[config.mk]
export PLATFORM = asap7
export DESIGN_NAME = fpu_sum_control
export DESIGN_NICKNAME = d
export VERILOG_FILES = /design/src/rtl/fpu_sum_pkg.sv /design/src/rtl/fpu_sum_norm_decode.sv /design/src/rtl/fpu_sum_control.sv
export SDC_FILE = /design/constraint.sdc
export NUM_CORES = 1
export LEC_CHECK = 0
export ABC_AREA = 1
export BUFFER_PORTS_ARGS = -buffer_cell BUFx2_ASAP7_75t_R
export CORE_ASPECT_RATIO = 0.6
export CORE_MARGIN = 1
export CORE_UTILIZATION = 46
export CORNER = BC
export DETAILED_ROUTE_END_ITERATION = 7
export MAX_ROUTING_LAYER = M5
export PLACE_DENSITY = 0.87
export SYNTH_ARGS = -nofsm -noshare
export SYNTH_HDL_FRONTEND = slang
export SYNTH_SLANG_ARGS = --single-unit
[constraint.sdc]
# times in ps, capacitances in fF
create_clock -name clk -period 170 [get_ports clk]
set_input_delay 17 -clock clk [delete_from_list [all_inputs] [get_ports clk]]
set_output_delay 17 -clock clk [all_outputs]
set_load 10 [all_outputs]
[src/rtl/fpu_sum_pkg.sv]
// Shared constants for the FP add/sub control unit and its datapath.
// State encoding and the normalizer mux/shift select codes.
package fpu_sum_pkg;

   localparam int N_FLOAT  = 32;
   localparam int N_EXP    = 8;
   localparam int N_MANT   = 23;
   localparam int MAX_ITER = N_MANT + 3;

   typedef enum logic [2:0] {
      IDLE,
      ALIGN,
      NORM,
      ROUND,
      RENORM,
      CAPTURE,
      DONE
   } state_e;

   localparam logic [1:0] MUX_ALU   = 2'b00;
   localparam logic [1:0] MUX_FB    = 2'b01;
   localparam logic [1:0] MUX_ROUND = 2'b10;

   localparam logic [1:0] NRM_HOLD  = 2'b00;
   localparam logic [1:0] NRM_RIGHT = 2'b01;
   localparam logic [1:0] NRM_LEFT  = 2'b10;

endpackage

[src/rtl/fpu_sum_norm_decode.sv]
// Maps the integer bits at the normalizer input to a shift request.
// 01.x is normalized; 1x.x needs a right shift; 00.x a left shift.
module fpu_sum_norm_decode
   import fpu_sum_pkg::*;
(
   input  logic [1:0] antes_virgula_i,
   output logic [1:0] shift_o,
   output logic       normalized_o
);

   always_comb begin
      shift_o      = NRM_HOLD;
      normalized_o = 1'b0;
      unique case (1'b1)
         antes_virgula_i[1]:        shift_o      = NRM_RIGHT;
         antes_virgula_i == 2'b01:  normalized_o = 1'b1;
         antes_virgula_i == 2'b00:  shift_o      = NRM_LEFT;
      endcase
   end

endmodule

[src/rtl/fpu_sum_control.sv]
// Sequencer for the FP add/sub datapath: align, normalize, round,
// re-normalize, capture, one operation per accepted start.
module fpu_sum_control
   import fpu_sum_pkg::*;
#(
   parameter int N_float  = 32,
   parameter int N_exp    = 8,
   parameter int N_mant   = 23,
   parameter int MAX_ITER = N_mant + 3
) (
   input  logic               clk,
   input  logic               rst_n,
   input  logic               start,
   input  logic [N_float-1:0] float_A_in,
   input  logic [N_float-1:0] float_B_in,
   output logic [N_float-1:0] float_A,
   output logic [N_float-1:0] float_B,
   input  logic [N_exp-1:0]   diferenca_exp,
   input  logic [1:0]         antes_virgula,
   output logic [1:0]         sel_mux_normalizer,
   output logic [1:0]         sel_normalizer,
   input  logic [N_float-1:0] float_R,
   output logic [N_float-1:0] result,
   output logic               busy,
   output logic               done,
   output logic               iter_timeout
);

   localparam int CW = $clog2(MAX_ITER + 1);
   localparam logic [CW-1:0] LAST = CW'(MAX_ITER - 1);

   state_e             state_q;
   logic [CW-1:0]      cnt_q;
   logic               carry_q;
   logic [N_float-1:0] fa_q;
   logic [N_float-1:0] fb_q;
   logic [N_float-1:0] res_q;
   logic [1:0]         mux_q;
   logic [1:0]         nrm_q;
   logic               busy_q;
   logic               done_q;
   logic               tmo_q;

   logic [1:0]         shift;
   logic               normd;

   fpu_sum_norm_decode u_dec (
      .antes_virgula_i (antes_virgula),
      .shift_o         (shift),
      .normalized_o    (normd)
   );

   always_ff @(posedge clk or negedge rst_n) begin
      if (!rst_n) begin
         state_q <= IDLE;
         cnt_q   <= '0;
         carry_q <= 1'b0;
         fa_q    <= '0;
         fb_q    <= '0;
         res_q   <= '0;
         mux_q   <= MUX_ALU;
         nrm_q   <= NRM_HOLD;
         busy_q  <= 1'b0;
         done_q  <= 1'b0;
         tmo_q   <= 1'b0;
      end else begin
         done_q <= 1'b0;
         unique case (state_q)
            IDLE: begin
               if (start) begin
                  state_q <= ALIGN;
                  busy_q  <= 1'b1;
                  fa_q    <= float_A_in;
                  fb_q    <= float_B_in;
                  cnt_q   <= '0;
                  carry_q <= 1'b0;
                  tmo_q   <= 1'b0;
               end
            end
            ALIGN: begin
               state_q <= NORM;
               mux_q   <= MUX_ALU;
               nrm_q   <= NRM_HOLD;
            end
            NORM: begin
               cnt_q <= cnt_q + 1'b1;
               // a zero mantissa never reaches 01.x; bail out at the bound
               if (normd || cnt_q == LAST) begin
                  state_q <= ROUND;
                  mux_q   <= MUX_ROUND;
                  nrm_q   <= NRM_HOLD;
                  if (!normd) tmo_q <= 1'b1;
               end else begin
                  mux_q <= MUX_FB;
                  nrm_q <= shift;
               end
            end
            ROUND: begin
               state_q <= RENORM;
            end
            RENORM: begin
               if (!carry_q && shift == NRM_RIGHT) begin
                  carry_q <= 1'b1;
                  nrm_q   <= NRM_RIGHT;
               end else begin
                  state_q <= CAPTURE;
                  mux_q   <= MUX_ALU;
                  nrm_q   <= NRM_HOLD;
               end
            end
            CAPTURE: begin
               state_q <= DONE;
               res_q   <= float_R;
               busy_q  <= 1'b0;
               done_q  <= 1'b1;
            end
            DONE: begin
               state_q <= IDLE;
            end
            default: begin
               state_q <= IDLE;
            end
         endcase
      end
   end

   a_dexp_known: assert property (@(posedge clk) disable iff (!rst_n)
      (state_q == ALIGN) |-> !$isunknown(diferenca_exp));

   a_no_rsvd: assert property (@(posedge clk) disable iff (!rst_n)
      sel_normalizer != 2'b11);

   assign float_A            = fa_q;
   assign float_B            = fb_q;
   assign result             = res_q;
   assign sel_mux_normalizer = mux_q;
   assign sel_normalizer     = nrm_q;
   assign busy               = busy_q;
   assign done               = done_q;
   assign iter_timeout       = tmo_q;

endmodule
; ---- Word-level counts from Yosys, hierarchy flattened
; Cells that the tools add are included.
[totals]
reg_bits = 112
output_inout_bits = 103
[op_classes]
add_sub_neg = 1
mux = 23
eq_ne = 13
n_reduce_logical = 16
[ops]
columns = cell, n
row1 = one-hot mux 3 bit (6 select lines), 1
row2 = one-hot mux 2 bit (3 select lines), 2
row3 = "!= test 2 bit, second input constant", 5
row4 = one-hot mux 5 bit (2 select lines), 1
row5 = two-way mux 3 bit, 3
row6 = two-way mux 1 bit, 8
row7 = AND reduction 2 bit, 4
row8 = "== test 3 x 2 -> 1 bit, second input constant", 2
row9 = "== test 3 bit, second input constant", 2
row10 = two-way mux 2 bit, 3
row11 = one-hot mux 1 bit (2 select lines), 3
row12 = AND reduction 3 bit, 2
row13 = nonzero test 2 bit, 3
row14 = "adder 5 x 1 -> 5 bit, second input constant", 1
row15 = "== test 5 bit, second input constant", 1
row16 = two-way mux 5 bit, 1
row17 = "== test 2 x 1 -> 1 bit, second input constant", 2
row18 = one-hot mux 2 bit (2 select lines), 1
row19 = AND reduction 4 bit, 1
row20 = "== test 3 x 1 -> 1 bit, second input constant", 1
row21 = zero test 3 bit, 1
row22 = nonzero test 3 bit, 1
row23 = zero test 2 bit, 1
row24 = logical AND 1 bit, 1
row25 = other kinds (2), 2

; ---- Logic depth before layout (Yosys ltp)
; Gate-level depths: netlist of run 1.
[logic_depth]
ltp_word = 6
mapped_depth = 7
depth_no_buf = 7

; ---- Modules after synthesis
; From an unflattened synthesis of run 1, not the netlist that was laid out.
[hier_totals]
cells_unflattened = 513
hier_area_um2 = 74.096
[modules_own_cells]
columns = module, cells_each, area_per_inst_um2, seq_area_each_um2, n_inst
row1 = fpu_sum_control, 509, 73.731, 42.457, 1
row2 = fpu_sum_norm_decode, 4, 0.364, 0.000, 1

; ---- Least setup slack after synthesis of run 1
; No wires, ideal clock.
[synth_timing]
path_kind = register to register
startpoint = register state_q[2]
endpoint = register fa_q[0] (netlist: float_A[0])
path_stages_with_launch = 7
n_path_buf = 2
setup_slack_ps = 0.9
arrival_ps = 154.4
setup_ps = 14.7
t_required_ps = 155.3
path_cell_list = DFFASRHQNx1 > INVx3 > NOR2x2 > NAND2x2 > BUFx6f > BUFx6f > AO21x2
[synth_between]
elab_chain_cells = 2
[synth_rtl]
columns = item, line_no
row1 = "start, declared", fpu_sum_control.sv:32  ; state_e state_q;
row2 = "start signal, assigned", fpu_sum_control.sv:55  ; state_q <= IDLE;
row3 = "start signal, assigned", fpu_sum_control.sv:71  ; state_q <= ALIGN;
row4 = "start signal, assigned", fpu_sum_control.sv:81  ; state_q <= NORM;
row5 = zero test 3 bit, fpu_sum_control.sv:68  ; unique case (state_q)
row6 = AND reduction 2 bit (no source line), n/a
row7 = "end signal, assigned", fpu_sum_control.sv:73  ; fa_q <= float_A_in;
row8 = "end, declared", fpu_sum_control.sv:35  ; logic [N_float-1:0] fa_q;
; Every way passes these cells.
; A chain may end at the register's enable or synchronous reset.

; ---- Worst setup path in the final report of run 1
[layout_timing]
startpoint = register state_q[0]
endpoint = register res_q[2] (netlist: result[2])
[layout_between]
elab_chain_cells = 1
[layout_rtl]
columns = item, line_no
row1 = == test 3 bit, fpu_sum_control.sv:68
row2 = "end signal, assigned", fpu_sum_control.sv:113  ; res_q <= float_R;
row3 = "end, declared", fpu_sum_control.sv:37  ; logic [N_float-1:0] res_q;
; Every way passes these cells.

==> implementation parameters, run 1 <==
Parameter                              Value

Status
  Outcome ... finished clean

Placement
  Placement-stage cell area ... 97.3 sq um
  Total of buffers placed on input and output ports ... a little over 200
  GPL Wtd Cong ... roughly 0.59
  Dpl hpwl ... about 1.3 mm

Die
  I/O pin count ... about 210
  Site Rows ... 36
  Starting utilization of the core area ... between 40% and 50%
  Die Y ... roughly 12 um
  CORE AREA ... between 150 and 200 sq um
  Die area ... between 200 and 250 sq um
  DIE WIDTH ... 18.6 um

Logic synthesis
  Cell count after synthesis ... between 500 and 600
  Fraction of the mapped netlist area in adder cells ... 0%
  Commonest cells post-synth ... 119 x INVx1_ASAP7_75t_R, 112 x DFFASRHQNx1_ASAP7_75t_R, 97 x AND3x1_ASAP7_75t_R
  Netlist Area Pre-Place ... approximately 76 sq um
  Xor and xnor fraction of the mapped netlist area ... 0.211%
  Distinct cells, synth ... 27
  Post-synthesis async set-or-reset flop share ... 100%
  Prevailing post-synth register cell ... DFFASRHQNx1_ASAP7_75t_R
  Leading area contributor after synthesis ... DFFASRHQNx1_ASAP7_75t_R
  Cells taking the most area after synthesis ... DFFASRHQNx1_ASAP7_75t_R 56%, AND3x1_ASAP7_75t_R 11%, INVx1_ASAP7_75t_R 6.9%, AO21x2_ASAP7_75t_R 6.7%, AO21x1_ASAP7_75t_R 6.1%
  Flops & latches, synth ... around 110
  Post-synthesis share of cell area spent on and, or, nand and nor gates ... approximately 16%
  Sequential-to-total area share from yosys stat ... a little under three fifths
  Compound-gate portion of the synthesized area ... 15.3%
  Cell with the most instances after synthesis ... INVx1_ASAP7_75t_R
  Dominant combinational cell family by area after synthesis ... simple AND/OR/NAND/NOR gates
  Mean instance size in the synthesized netlist ... ~0.15 sq um
  Share of Yosys cell area claimed by the top area cell type ... roughly 56%
  Synthesis Warnings ... 1

Clocking
  TritonCTS clock tree ... built
  Deepest clock path buffer count ... 2
  Number of clock buffers inserted by TritonCTS ... 9
  Number of clock sinks ... roughly 110
  Worst-skew pair later-pin latency ... 50 ps
  Level count of the clock H-tree ... 3
  Clock edge transition at the registers on the reported setup and hold paths ... 24 ps
  Master cell of the clock root buffer ... BUFx4_ASAP7_75t_R

GRT
  Global route total overflow ... 0
  Via count of the first global-routing pass ... approximately 6700
  Global-route wire length before repair ... around 3.2 mm
  Aggregate global-route resource usage ... ~15%
  Pin count of the biggest net entering global routing ... 62

Pwr
  Switching pwr ... 0.00315 W
  Reg power frac ... between 20% and 30%
  Worst supply voltage drop on vdd ... ~26000 uV
  Part of the total power dissipated in combinational logic ... 63.2%
  Overall power ... around 0.0062 W
  Internal Dissipation ... around 0.0030 W
  Share of total power consumed by net switching ... about half
  Power share of the clock group ... 8.7%
  Leakage power ... 54.0 nW
  Pwr per Cell Area ... 54200 nW/um^2

Setup path
  Reg-to-reg slack, setup ... 3 ps
  Required time of the worst setup path ... roughly 210 ps
  Cell seen most often among critical-path stages ... BUFx3_ASAP7_75t_R
  Critical-path cell list ... BUFx3, NOR2x2, BUFx3, AND3x1, AO21x1
  Reg-to-reg critical path endpoint ... result[2]$_DFFE_PN0P_
  Slowest cell on the critical path ... DFFASRHQNx1_ASAP7_75t_R
  Launching point of the worst reg2reg path ... state_q[0]$_DFFE_PN0P_
  Launching element type of the critical path ... flip-flop
  Category of the most critical setup path ... reg -> reg
  Maximum single-stage delay on the critical path ... 53 ps
  CP Capture Type ... flip-flop
  Number of cells on the worst reg-to-reg path ... 5
  Maximum net fanout on the critical path ... 9
  Data arrival time at the worst-slack endpoint ... ~210 ps

Drt
  Vias after detailed routing ... approximately 6900
  Length of routed M4 wiring ... 272 um
  Iteration count of the initial detailed-routing pass ... 4
  Highest routed layer ... M5
  Post-route M2 wirelength ... slightly above 700 um
  Via count normalized by instance count ... ~6.2
  Number of nets with antenna violations after detailed routing ... 0
  Initial DRC Count ... approximately 170
  Detailed-route wire length per cell ... 1.87 um
  Post-Route WL ... between 2 and 2.5 mm
  Routed length on M3 ... just under 1 mm
  Remaining routing DRC violations ... 0

Timing
  Max Clock Skew ... 3.48 ps
  Slew Viols, Final ... 0
  RSZ-0062 raised after global routing ... yes
  Hold Violations, Final ... 0
  Final cycle utilization of the critical path ... between 90% and 100%
  Worst hold slack ... roughly 3.3 ps
  Fmax ... about 6 GHz
  Slew at the pin closest to its max-slew limit ... roughly 120 ps
  Setup-violating endpoint count in the final report ... 0
  Period minus WS final ... between 150 and 200 ps
  Worst relative slew slack ... 61.9%

Min path
  Worst hold path type ... in -> reg
  Start point of the worst hold path ... start
  Number of cells on the worst hold path ... 3
  WHS Endpoint ... float_B[1]$_DFFE_PN0P_

Final layout
  Share of layout cells above drive strength 1 ... 48.9%
  Number of nets in the layout ... between 1000 and 1500
  Area of all placed cells without fillers ... between 100 and 150 sq um
  Ant. Diodes ... 0
  Area growth, synth to finish ... 50.6%
  FILL cells ... ~740
  Combined flip-flop and latch cell area ... approximately 42 sq um
  Multi-input gate area in the final layout ... between 20 and 25 sq um
  Utilization after layout ... 71.2%

Job
  Max Cap Violations ... 0
## layout make-up
class,count,area share (%)
Sequential cell,112,37.2
Timing Repair Buffer,431,29.0
Multi-Input combinational cell,252,21.1
Inverter,122,4.75
Tie cell,112,4.29
Tap cell,72,1.84
Clock buffer,10,0.957
Clock inverter,6,0.893
## stage by stage
step / TNS, ps / std cells / setup WS (ps)
finish: 0 / 1117 / 3.43
global route: -0.813 / 1117 / -0.660
floorplan: 0 / 629 / 0.909
CTS: 0 / 1100 / 0.927
global placement: 0 / 900 / 3.18
detailed placement: 0 / 900 / 0.336
## power groups by stage
stage / Clock [W] / Sequential, W / Combinational (W)
floorplan: 0 / 0.00175 / 0.00311
CTS: 0.000542 / 0.00174 / 0.00385
global route: 0.000569 / 0.00176 / 0.00403
finish: 0.000538 / 0.00174 / 0.00391
detailed placement: 0 / 0.00177 / 0.00374
global placement: 0 / 0.00176 / 0.00372
## repair_timing
action	4_1_cts	5_1_grt
pin swaps	1	6
setup buffers	0	2
endpoints found under the setup margin	27	60
hold endpoints to repair	116	9
resized for setup	1	4
hold buffers	184	15
## sequential cells by signal (all words and copies together), names as in the netlist
name                count
cnt_q                   5
carry_q                 1
sel_mux_normalizer      2
busy                    1
float_B                32
done                    1
state_q                 3
float_A                32
sel_normalizer          2
iter_timeout            1
result                 32
## logic make-up after synthesis
kind of cell    after synthesis
compound gates              118
xor+xnor                      1
buf+inv                     153
flops                       112
other cells                   1
simple gates                133
## how the worst max path moves through the flow
stage	startpoint	to	slack, ps	depth (start not counted)
4_1_cts	state_q[1]$_DFFE_PN0P_	float_A[25]$_DFFE_PN0P_	0.9	5
2_1_floorplan	state_q[2]$_DFFE_PN0P_	float_A[0]$_DFFE_PN0P_	0.9	6
6_report	state_q[0]$_DFFE_PN0P_	result[2]$_DFFE_PN0P_	3	5
3_5_place_dp	state_q[1]$_DFFE_PN0P_	result[14]$_DFFE_PN0P_	0.3	6
5_1_grt	state_q[1]$_DFFE_PN0P_	busy$_DFFE_PN0P_	-0.7	6
3_3_place_gp	state_q[1]$_DFFE_PN0P_	result[19]$_DFFE_PN0P_	3	6
## cells in the final DEF, fill, tap and decap left out, types with 10 or more instances in the layout
cell type	count
BUFx2_ASAP7_75t_R	402
INVx1_ASAP7_75t_R	118
DFFASRHQNx1_ASAP7_75t_R	112
TIEHIx1_ASAP7_75t_R	112
AND3x1_ASAP7_75t_R	97
AO21x1_ASAP7_75t_R	53
AO21x2_ASAP7_75t_R	50
BUFx6f_ASAP7_75t_R	14
BUFx3_ASAP7_75t_R	13
NAND2x1_ASAP7_75t_R	12
NOR2x1_ASAP7_75t_R	10
## critical path, delay by kind of cell, from the launching register on
family,cells,cell delay (ps)
flops,1,53
buf+inv,2,49
simple gates,2,39
compound gates,1,12
## per-layer routing
metal	track usage (%)	up-vias
M5	3.74	0
M3	23.3	558
M7	-	-
M1	-	2560
M4	4.18	140
M2	25.1	3662
M6	-	0
Power figures use the tool's default switching activity.
==> run 2, diff against run 1 <==
--- a/config.mk
+++ b/config.mk
@@ -7,9 +7,11 @@
 export LEC_CHECK = 0
 export ABC_AREA = 1
 export BUFFER_PORTS_ARGS = -buffer_cell BUFx2_ASAP7_75t_R
+export CELL_PAD_IN_SITES_DETAIL_PLACEMENT = 1
+export CELL_PAD_IN_SITES_GLOBAL_PLACEMENT = 1
 export CORE_ASPECT_RATIO = 0.6
 export CORE_MARGIN = 1
-export CORE_UTILIZATION = 46
+export CORE_UTILIZATION = 36
 export CORNER = BC
 export DETAILED_ROUTE_END_ITERATION = 7
 export MAX_ROUTING_LAYER = M5
==> run 2 against run 1 <==
Compared with the run above:
- the flow now finishes with violations (setup timing)
- sequential share of layout area up 0.095 points
- clock skew down 0.49 ps
- combinational power barely moved
- critical path type unchanged
- critical endpoint is now float_A[20]$_DFFE_PN0P_
- largest power group unchanged
==> implementation parameters, run 2 (same netlist as run 1, synthesis figures left out) <==
Parameter                              Value

Status
  Outcome ... finished, violations left
  Violations in the final reports ... setup timing

Die
  I/O pin count ... 212 (unchanged)
  Site Rows ... 41 (+14%)
  Starting utilization of the core area ... 36.7% (-11 points)
  Die area ... 275 sq um (+24%)
  Die Y ... 13.2 um (+11%)
  CORE AREA ... 207 sq um (+29%)
  DIE WIDTH ... 20.7 um (+12%)

Placement
  GPL Wtd Cong ... 0.590 (+0.39%)
  Placement-stage cell area ... 96.6 sq um (-0.69%)
  Total of buffers placed on input and output ports ... 203 (unchanged)
  Dpl hpwl ... 1.51 mm (+12%)

Setup path
  Maximum net fanout on the critical path ... 30 (+21)
  Launching element type of the critical path ... flip-flop
  CP Capture Type ... flip-flop
  Category of the most critical setup path ... reg -> reg
  Data arrival time at the worst-slack endpoint ... 216 ps (+10 ps)
  Reg-to-reg critical path endpoint ... float_A[20]$_DFFE_PN0P_
  Reg-to-reg slack, setup ... -8 ps (-11 ps)
  Launching point of the worst reg2reg path ... state_q[1]$_DFFE_PN0P_
  Required time of the worst setup path ... 208 ps (about the same)
  Number of cells on the worst reg-to-reg path ... 5 (unchanged)
  Critical path launch point ... state_q[1]$_DFFE_PN0P_

Timing
  Setup-violating endpoint count in the final report ... 75 (+75)
  Fmax ... 5.62 GHz (-6.4%)
  Final cycle utilization of the critical path ... 105% (+6.7 points)
  Setup slack of the critical path after layout ... -7.91 ps (-11.3 ps)
  Slew Viols, Final ... 0 (unchanged)
  Worst hold slack ... 8.64 ps (+5.32 ps)
  RSZ-0062 raised after global routing ... yes
  Slew at the pin closest to its max-slew limit ... 65.5 ps (-56.4 ps)
  Worst relative slew slack ... 79.5% (+18 points)
  Max Clock Skew ... 2.99 ps (-0.489 ps)
  Period minus WS final ... 178 ps (+11.3 ps)
  Hold Violations, Final ... 0 (unchanged)

Final layout
  Most used cells in the layout excluding fill and tap cells ... 403 x BUFx2_ASAP7_75t_R, 118 x INVx1_ASAP7_75t_R, 112 x DFFASRHQNx1_ASAP7_75t_R, 112 x TIEHIx1_ASAP7_75t_R, 97 x AND3x1_ASAP7_75t_R
  Area of all placed cells without fillers ... 114 sq um (-0.26%)
  Combined flip-flop and latch cell area ... 42.5 sq um (unchanged)
  Multi-input gate area in the final layout ... 24.1 sq um (unchanged)
  FILL cells ... 1580 (+110%)
  Most common cell after layout, fill and taps aside ... BUFx2_ASAP7_75t_R
  Number of nets in the layout ... 1151 (+0.17%)
  Ant. Diodes ... 0 (unchanged)
  Share of layout cells above drive strength 1 ... 49.0% (+0.098 points)
  Area growth, synth to finish ... 50.2%

Min path
  Start point of the worst hold path ... float_R[15]
  Worst hold path type ... in -> reg
  Number of cells on the worst hold path ... 5 (+2)
  WHS Endpoint ... result[15]$_DFFE_PN0P_

Pwr
  Worst supply voltage drop on vdd ... 16400 uV (-37%)
  Power share of the clock group ... 9.0% (+0.3 points)
  Reg power frac ... 28.0% (about the same)
  Pwr per Cell Area ... 54800 nW/um^2 (+1.2%)
  Part of the total power dissipated in combinational logic ... 63.1% (about the same)
  Leakage power ... 53.7 nW (-0.66%)
  Internal Dissipation ... 0.00309 W (+1.4%)
  Share of total power consumed by net switching ... 50.6% (-0.20 points)
  Switching pwr ... 0.00316 W (+0.58%)

Drt
  Number of nets with antenna violations after detailed routing ... 0 (unchanged)
  Via count normalized by instance count ... 6.16 (-0.53%)
  Post-Route WL ... 2.46 mm (+18%)
  Remaining routing DRC violations ... 0 (unchanged)
  Detailed-route wire length per cell ... 2.18 um (+17%)
  Vias after detailed routing ... 6957 (+0.53%)
  Initial DRC Count ... 143 (-16%)
  Iteration count of the initial detailed-routing pass ... 3 (-1)

Job
  Max Cap Violations ... 0 (unchanged)

Clocking
  TritonCTS clock tree ... built
  Number of clock sinks ... 112 (unchanged)
  Master cell of the clock root buffer ... BUFx4_ASAP7_75t_R
  Level count of the clock H-tree ... 3 (unchanged)
  Number of clock buffers inserted by TritonCTS ... 9 (unchanged)
  Worst-skew pair later-pin latency ... 51 ps (about the same)
  Deepest clock path buffer count ... 2 (unchanged)
  Clock edge transition at the registers on the reported setup and hold paths ... 23 ps (about the same)

GRT
  Via count of the first global-routing pass ... 6629 (-0.61%)
  Global-route wire length before repair ... 3.69 mm (+14%)
  Global route total overflow ... 0 (unchanged)
  Aggregate global-route resource usage ... 13.9% (-1.1 points)
  Pin count of the biggest net entering global routing ... 43 (-31%)
run 2: what timing repair did:
action,4_1_cts,5_1_grt
setup endpoints to repair,83,102
setup buffers,2,2
hold buffers,186,13
pin swaps,0,28
gates resized for setup,3,10
gates cloned,0,3
hold endpoints to repair,117,8
run 2: per-stage QoR:
stage	total power [W]	setup WS, ps	utilization (%)	cells	setup TNS (ps)
3_5_place_dp	0.00547	-2.07	46.7	907	-12.0
6_report	0.00625	-7.91	55.1	1129	-267
5_1_grt	0.00643	-10.9	55.1	1129	-657
2_1_floorplan	0.00486	0.909	-	629	0
3_3_place_gp	0.00543	-1.31	46.7	907	-1.92
4_1_cts	0.00613	-1.90	54.3	1111	-11.8
run 2: power by group through the flow:
stage | registers, W | clock network, W | logic (W)
after floorplan | 0.00175 | 0 | 0.00311
after global placement | 0.00176 | 0 | 0.00367
after detailed placement | 0.00178 | 0 | 0.00370
after CTS | 0.00174 | 0.000566 | 0.00383
after global routing | 0.00177 | 0.000597 | 0.00407
final | 0.00175 | 0.000561 | 0.00394
run 2: cell type report:
class                   count  area share, %
inverters                 122           4.77
clock buffers              12           1.28
flip-flops and latches    112           37.2
clock inverters             4          0.269
well taps                  82           2.10
tie cells                 112           4.30
repair buffers            433           28.9
multi-input cells         252           21.1
run 2: worst max-delay path by stage:
stage	endpoint	depth (start not counted)	slack, ps
global placement	iter_timeout$_DFFE_PN0P_	6	-1
floorplan	float_A[0]$_DFFE_PN0P_	6	0.9
global route	float_B[4]$_DFFE_PN0P_	5	-11
detailed placement	iter_timeout$_DFFE_PN0P_	6	-2
finish	float_A[20]$_DFFE_PN0P_	5	-8
CTS	result[6]$_DFFE_PN0P_	5	-2
run 2: per-layer routing:
layer	wire length [um]	part of all wire (%)	vias up	global-route usage (%)
M2	926	38	3790	24.4
M5	86	3.5	0	2.52
M4	286	12	101	4.58
M3	1160	47	502	20.8
M7	0	0	-	-
M6	0	0	0	-
M1	-	-	2564	-
run 2: worst max-delay path, cell delays in order (launching register included):
cell and delay, ps:
DFFASRHQNx1_ASAP7_75t_R 58, NAND2x2_ASAP7_75t_R 17, NOR2x2_ASAP7_75t_R 19, NAND2x2_ASAP7_75t_R 23, BUFx12f_ASAP7_75t_R 20, AO21x2_ASAP7_75t_R 20
==> run 3, diff against run 2 <==
--- a/config.mk
+++ b/config.mk
@@ -11,11 +11,11 @@
 export CELL_PAD_IN_SITES_GLOBAL_PLACEMENT = 1
 export CORE_ASPECT_RATIO = 0.6
 export CORE_MARGIN = 1
-export CORE_UTILIZATION = 36
+export CORE_UTILIZATION = 31
 export CORNER = BC
 export DETAILED_ROUTE_END_ITERATION = 7
 export MAX_ROUTING_LAYER = M5
-export PLACE_DENSITY = 0.87
+export PLACE_DENSITY = 0.78
 export SYNTH_ARGS = -nofsm -noshare
 export SYNTH_HDL_FRONTEND = slang
 export SYNTH_SLANG_ARGS = --single-unit
==> run 3 against run 2 <==
Compared with the run above:
- the run still ends with setup timing unresolved
- wire length decreased by 4.0%
- via count down 0.78%
- non-clock buffer count grew 6
==> implementation parameters, run 3 (same netlist as run 1, synthesis figures left out) <==
Parameter                              Value

Status
  Outcome ... finished, violations left
  Violations in the final reports ... setup timing

Die
  Site Rows ... 44 (+7.3%)
  Starting utilization of the core area ... 31.7% (-5.0 points)
  DIE WIDTH ... 22.2 um (+7.0%)
  CORE AREA ... 239 sq um (+16%)
  Die area ... 314 sq um (+14%)
  I/O pin count ... 212 (unchanged)
  Die Y ... 14.1 um (+6.6%)

Timing
  Setup-violating endpoint count in the final report ... 15 (-80%)
  Max Clock Skew ... 3.26 ps (+0.271 ps)
  Setup slack of the critical path after layout ... -2.50 ps (+5.40 ps)
  Worst relative slew slack ... 81.3% (+1.8 points)
  Fmax ... 5.80 GHz (+3.1%)
  Sum of negative setup slack ... -13.6 ps (+253 ps)
  Final cycle utilization of the critical path ... 101% (-3.2 points)
  Hold Violations, Final ... 0 (unchanged)
  Slew at the pin closest to its max-slew limit ... 59.9 ps (-5.61 ps)
  Period minus WS final ... 173 ps (-5.40 ps)
  Worst hold slack ... 2.57 ps (-6.07 ps)
  RSZ-0062 raised after global routing ... yes
  Slew Viols, Final ... 0 (unchanged)

Clocking
  Number of clock buffers inserted by TritonCTS ... 9 (unchanged)
  Worst-skew pair later-pin latency ... 51 ps (about the same)
  Clock edge transition at the registers on the reported setup and hold paths ... 23 ps (about the same)
  Number of clock sinks ... 112 (unchanged)
  Master cell of the clock root buffer ... BUFx4_ASAP7_75t_R
  Level count of the clock H-tree ... 3 (unchanged)
  TritonCTS clock tree ... built
  Deepest clock path buffer count ... 2 (unchanged)

Pwr
  Worst supply voltage drop on vdd ... 11500 uV (-30%)
  Pwr per Cell Area ... 54300 nW/um^2 (-1.0%)
  Leakage power ... 54.6 nW (+1.7%)

Job
  Max Cap Violations ... 0 (unchanged)

Setup path
  Required time of the worst setup path ... 207 ps (about the same)
  CP Capture Type ... flip-flop
  Category of the most critical setup path ... reg -> reg
  Data arrival time at the worst-slack endpoint ... 210 ps (-6 ps)
  Launching element type of the critical path ... flip-flop
  Maximum net fanout on the critical path ... 26 (-13%)

Drt
  Via count normalized by instance count ... 6.06 (-1.7%)
  Detailed-route wire length per cell ... 2.07 um (-4.9%)
  Post-route M2 wirelength ... 925 um (-0.11%)
  Post-Route WL ... 2.36 mm (-4.0%)
  Iteration count of the initial detailed-routing pass ... 4 (+1)
  Initial DRC Count ... 172 (+20%)
  Vias after detailed routing ... 6903 (-0.78%)
  Remaining routing DRC violations ... 0 (unchanged)
  Length of routed M4 wiring ... 252 um (-12%)
  Number of nets with antenna violations after detailed routing ... 0 (unchanged)
  Routed length on M3 ... 1.09 mm (-6.7%)

Final layout
  Number of nets in the layout ... 1157 (+0.52%)
  Number of cells in the finished layout apart from fillers ... 1140 (+0.97%)
  Most used cells in the layout excluding fill and tap cells ... 401 x BUFx2_ASAP7_75t_R, 117 x INVx1_ASAP7_75t_R, 112 x DFFASRHQNx1_ASAP7_75t_R, 112 x TIEHIx1_ASAP7_75t_R, 97 x AND3x1_ASAP7_75t_R
  Utilization after layout ... 48.1% (-7.1 points)
  FILL cells ... 1713 (+8.4%)
  Area growth, synth to finish ... 51.5%
  Multi-input gate area in the final layout ... 24.2 sq um (+0.24%)
  Combined flip-flop and latch cell area ... 42.5 sq um (unchanged)
  Ant. Diodes ... 0 (unchanged)
  Share of layout cells above drive strength 1 ... 49.4% (+0.43 points)
  Most common cell after layout, fill and taps aside ... BUFx2_ASAP7_75t_R

Placement
  Dpl hpwl ... 1.54 mm (+2.0%)
  Number of placed instances with taps included ... 922 (+1.7%)
  GPL Wtd Cong ... 0.580 (-1.7%)
  Total of buffers placed on input and output ports ... 203 (unchanged)

GRT
  Aggregate global-route resource usage ... 11.8% (-2.1 points)
  Pin count of the biggest net entering global routing ... 32 (-26%)
  Via count of the first global-routing pass ... 6746 (+1.8%)
  Global route total overflow ... 0 (unchanged)
  Global-route wire length before repair ... 3.57 mm (-3.3%)

Min path
  Worst hold path type ... in -> async
==> run 3: cell types whose count changed in the layout (fill, tap and decap cells not counted), sizes merged <==
cell	delta
INV	+1
BUF	+4
==> run 3: cell type report <==
type                            instances  area share, %
Timing Repair Buffer                  439           29.6
Tap cell                               88           2.23
Clock buffer                           10          0.951
Tie cell                              112           4.26
Clock inverter                          5          0.342
Multi-Input combinational cell        252           21.0
Inverter                              122           4.72
Sequential cell                       112           36.9
==> run 3: worst paths after layout <==
path	slack [ps]	from	end	depth (start not counted)
max	-3	state_q[0]$_DFFE_PN0P_	result[6]$_DFFE_PN0P_	5
min	3	rst_n	iter_timeout$_DFFE_PN0P_	3
max reg2reg	-3	state_q[0]$_DFFE_PN0P_	result[6]$_DFFE_PN0P_	5
min reg2reg	39	sel_mux_normalizer[0]$_DFFE_PN0P_	sel_mux_normalizer[0]$_DFFE_PN0P_	1
max in group asynchronous	136	rst_n	result[14]$_DFFE_PN0P_	3
min in group clk	7	start	float_B[18]$_DFFE_PN0P_	3
==> run 3: timing repair <==
action,CTS,global route
setup buffers,2,3
endpoints found under the setup margin,57,82
gates cloned,0,0
endpoints found under the hold margin,113,6
hold buffers,189,9
pin swaps,1,46
gates resized for setup,3,4
==> run 3: per-stage QoR <==
| step | area (sq um) | worst slack [ps] | power, W |
|---|---|---|---|
| floorplan | 80.8 | 0.909 | 0.00486 |
| global placement | 98.1 | 2.12 | 0.00552 |
| detailed placement | 98.1 | -0.633 | 0.00556 |
| CTS | 114 | -1.40 | 0.00619 |
| global route | 115 | -6.22 | 0.00642 |
| finish | 115 | -2.50 | 0.00624 |
==> run 3: metal layers <==
metal,vias to the layer above,track usage [%],part of all wire (%)
M1,2575,-,-
M2,3742,21.1,39
M3,463,17.2,46
M4,123,3.91,11
M5,0,2.38,4.3
M6,0,-,0
M7,-,-,0
==> run 3: critical path, cell delays in order, from the launching register on <==
cell and delay (ps):
DFFASRHQNx1_ASAP7_75t_R 55, BUFx6f_ASAP7_75t_R 20, NOR2x2_ASAP7_75t_R 15, BUFx12f_ASAP7_75t_R 17, AND3x1_ASAP7_75t_R 24, AO21x1_ASAP7_75t_R 13
==> run 3: power breakdown <==
| group | switching [W] | internal [W] | total [W] |
|---|---|---|---|
| Sequential | 0.000174 | 0.00157 | 0.00175 |
| Combinational | 0.00265 | 0.00134 | 0.00399 |
| Clock | 0.000334 | 0.000171 | 0.000505 |
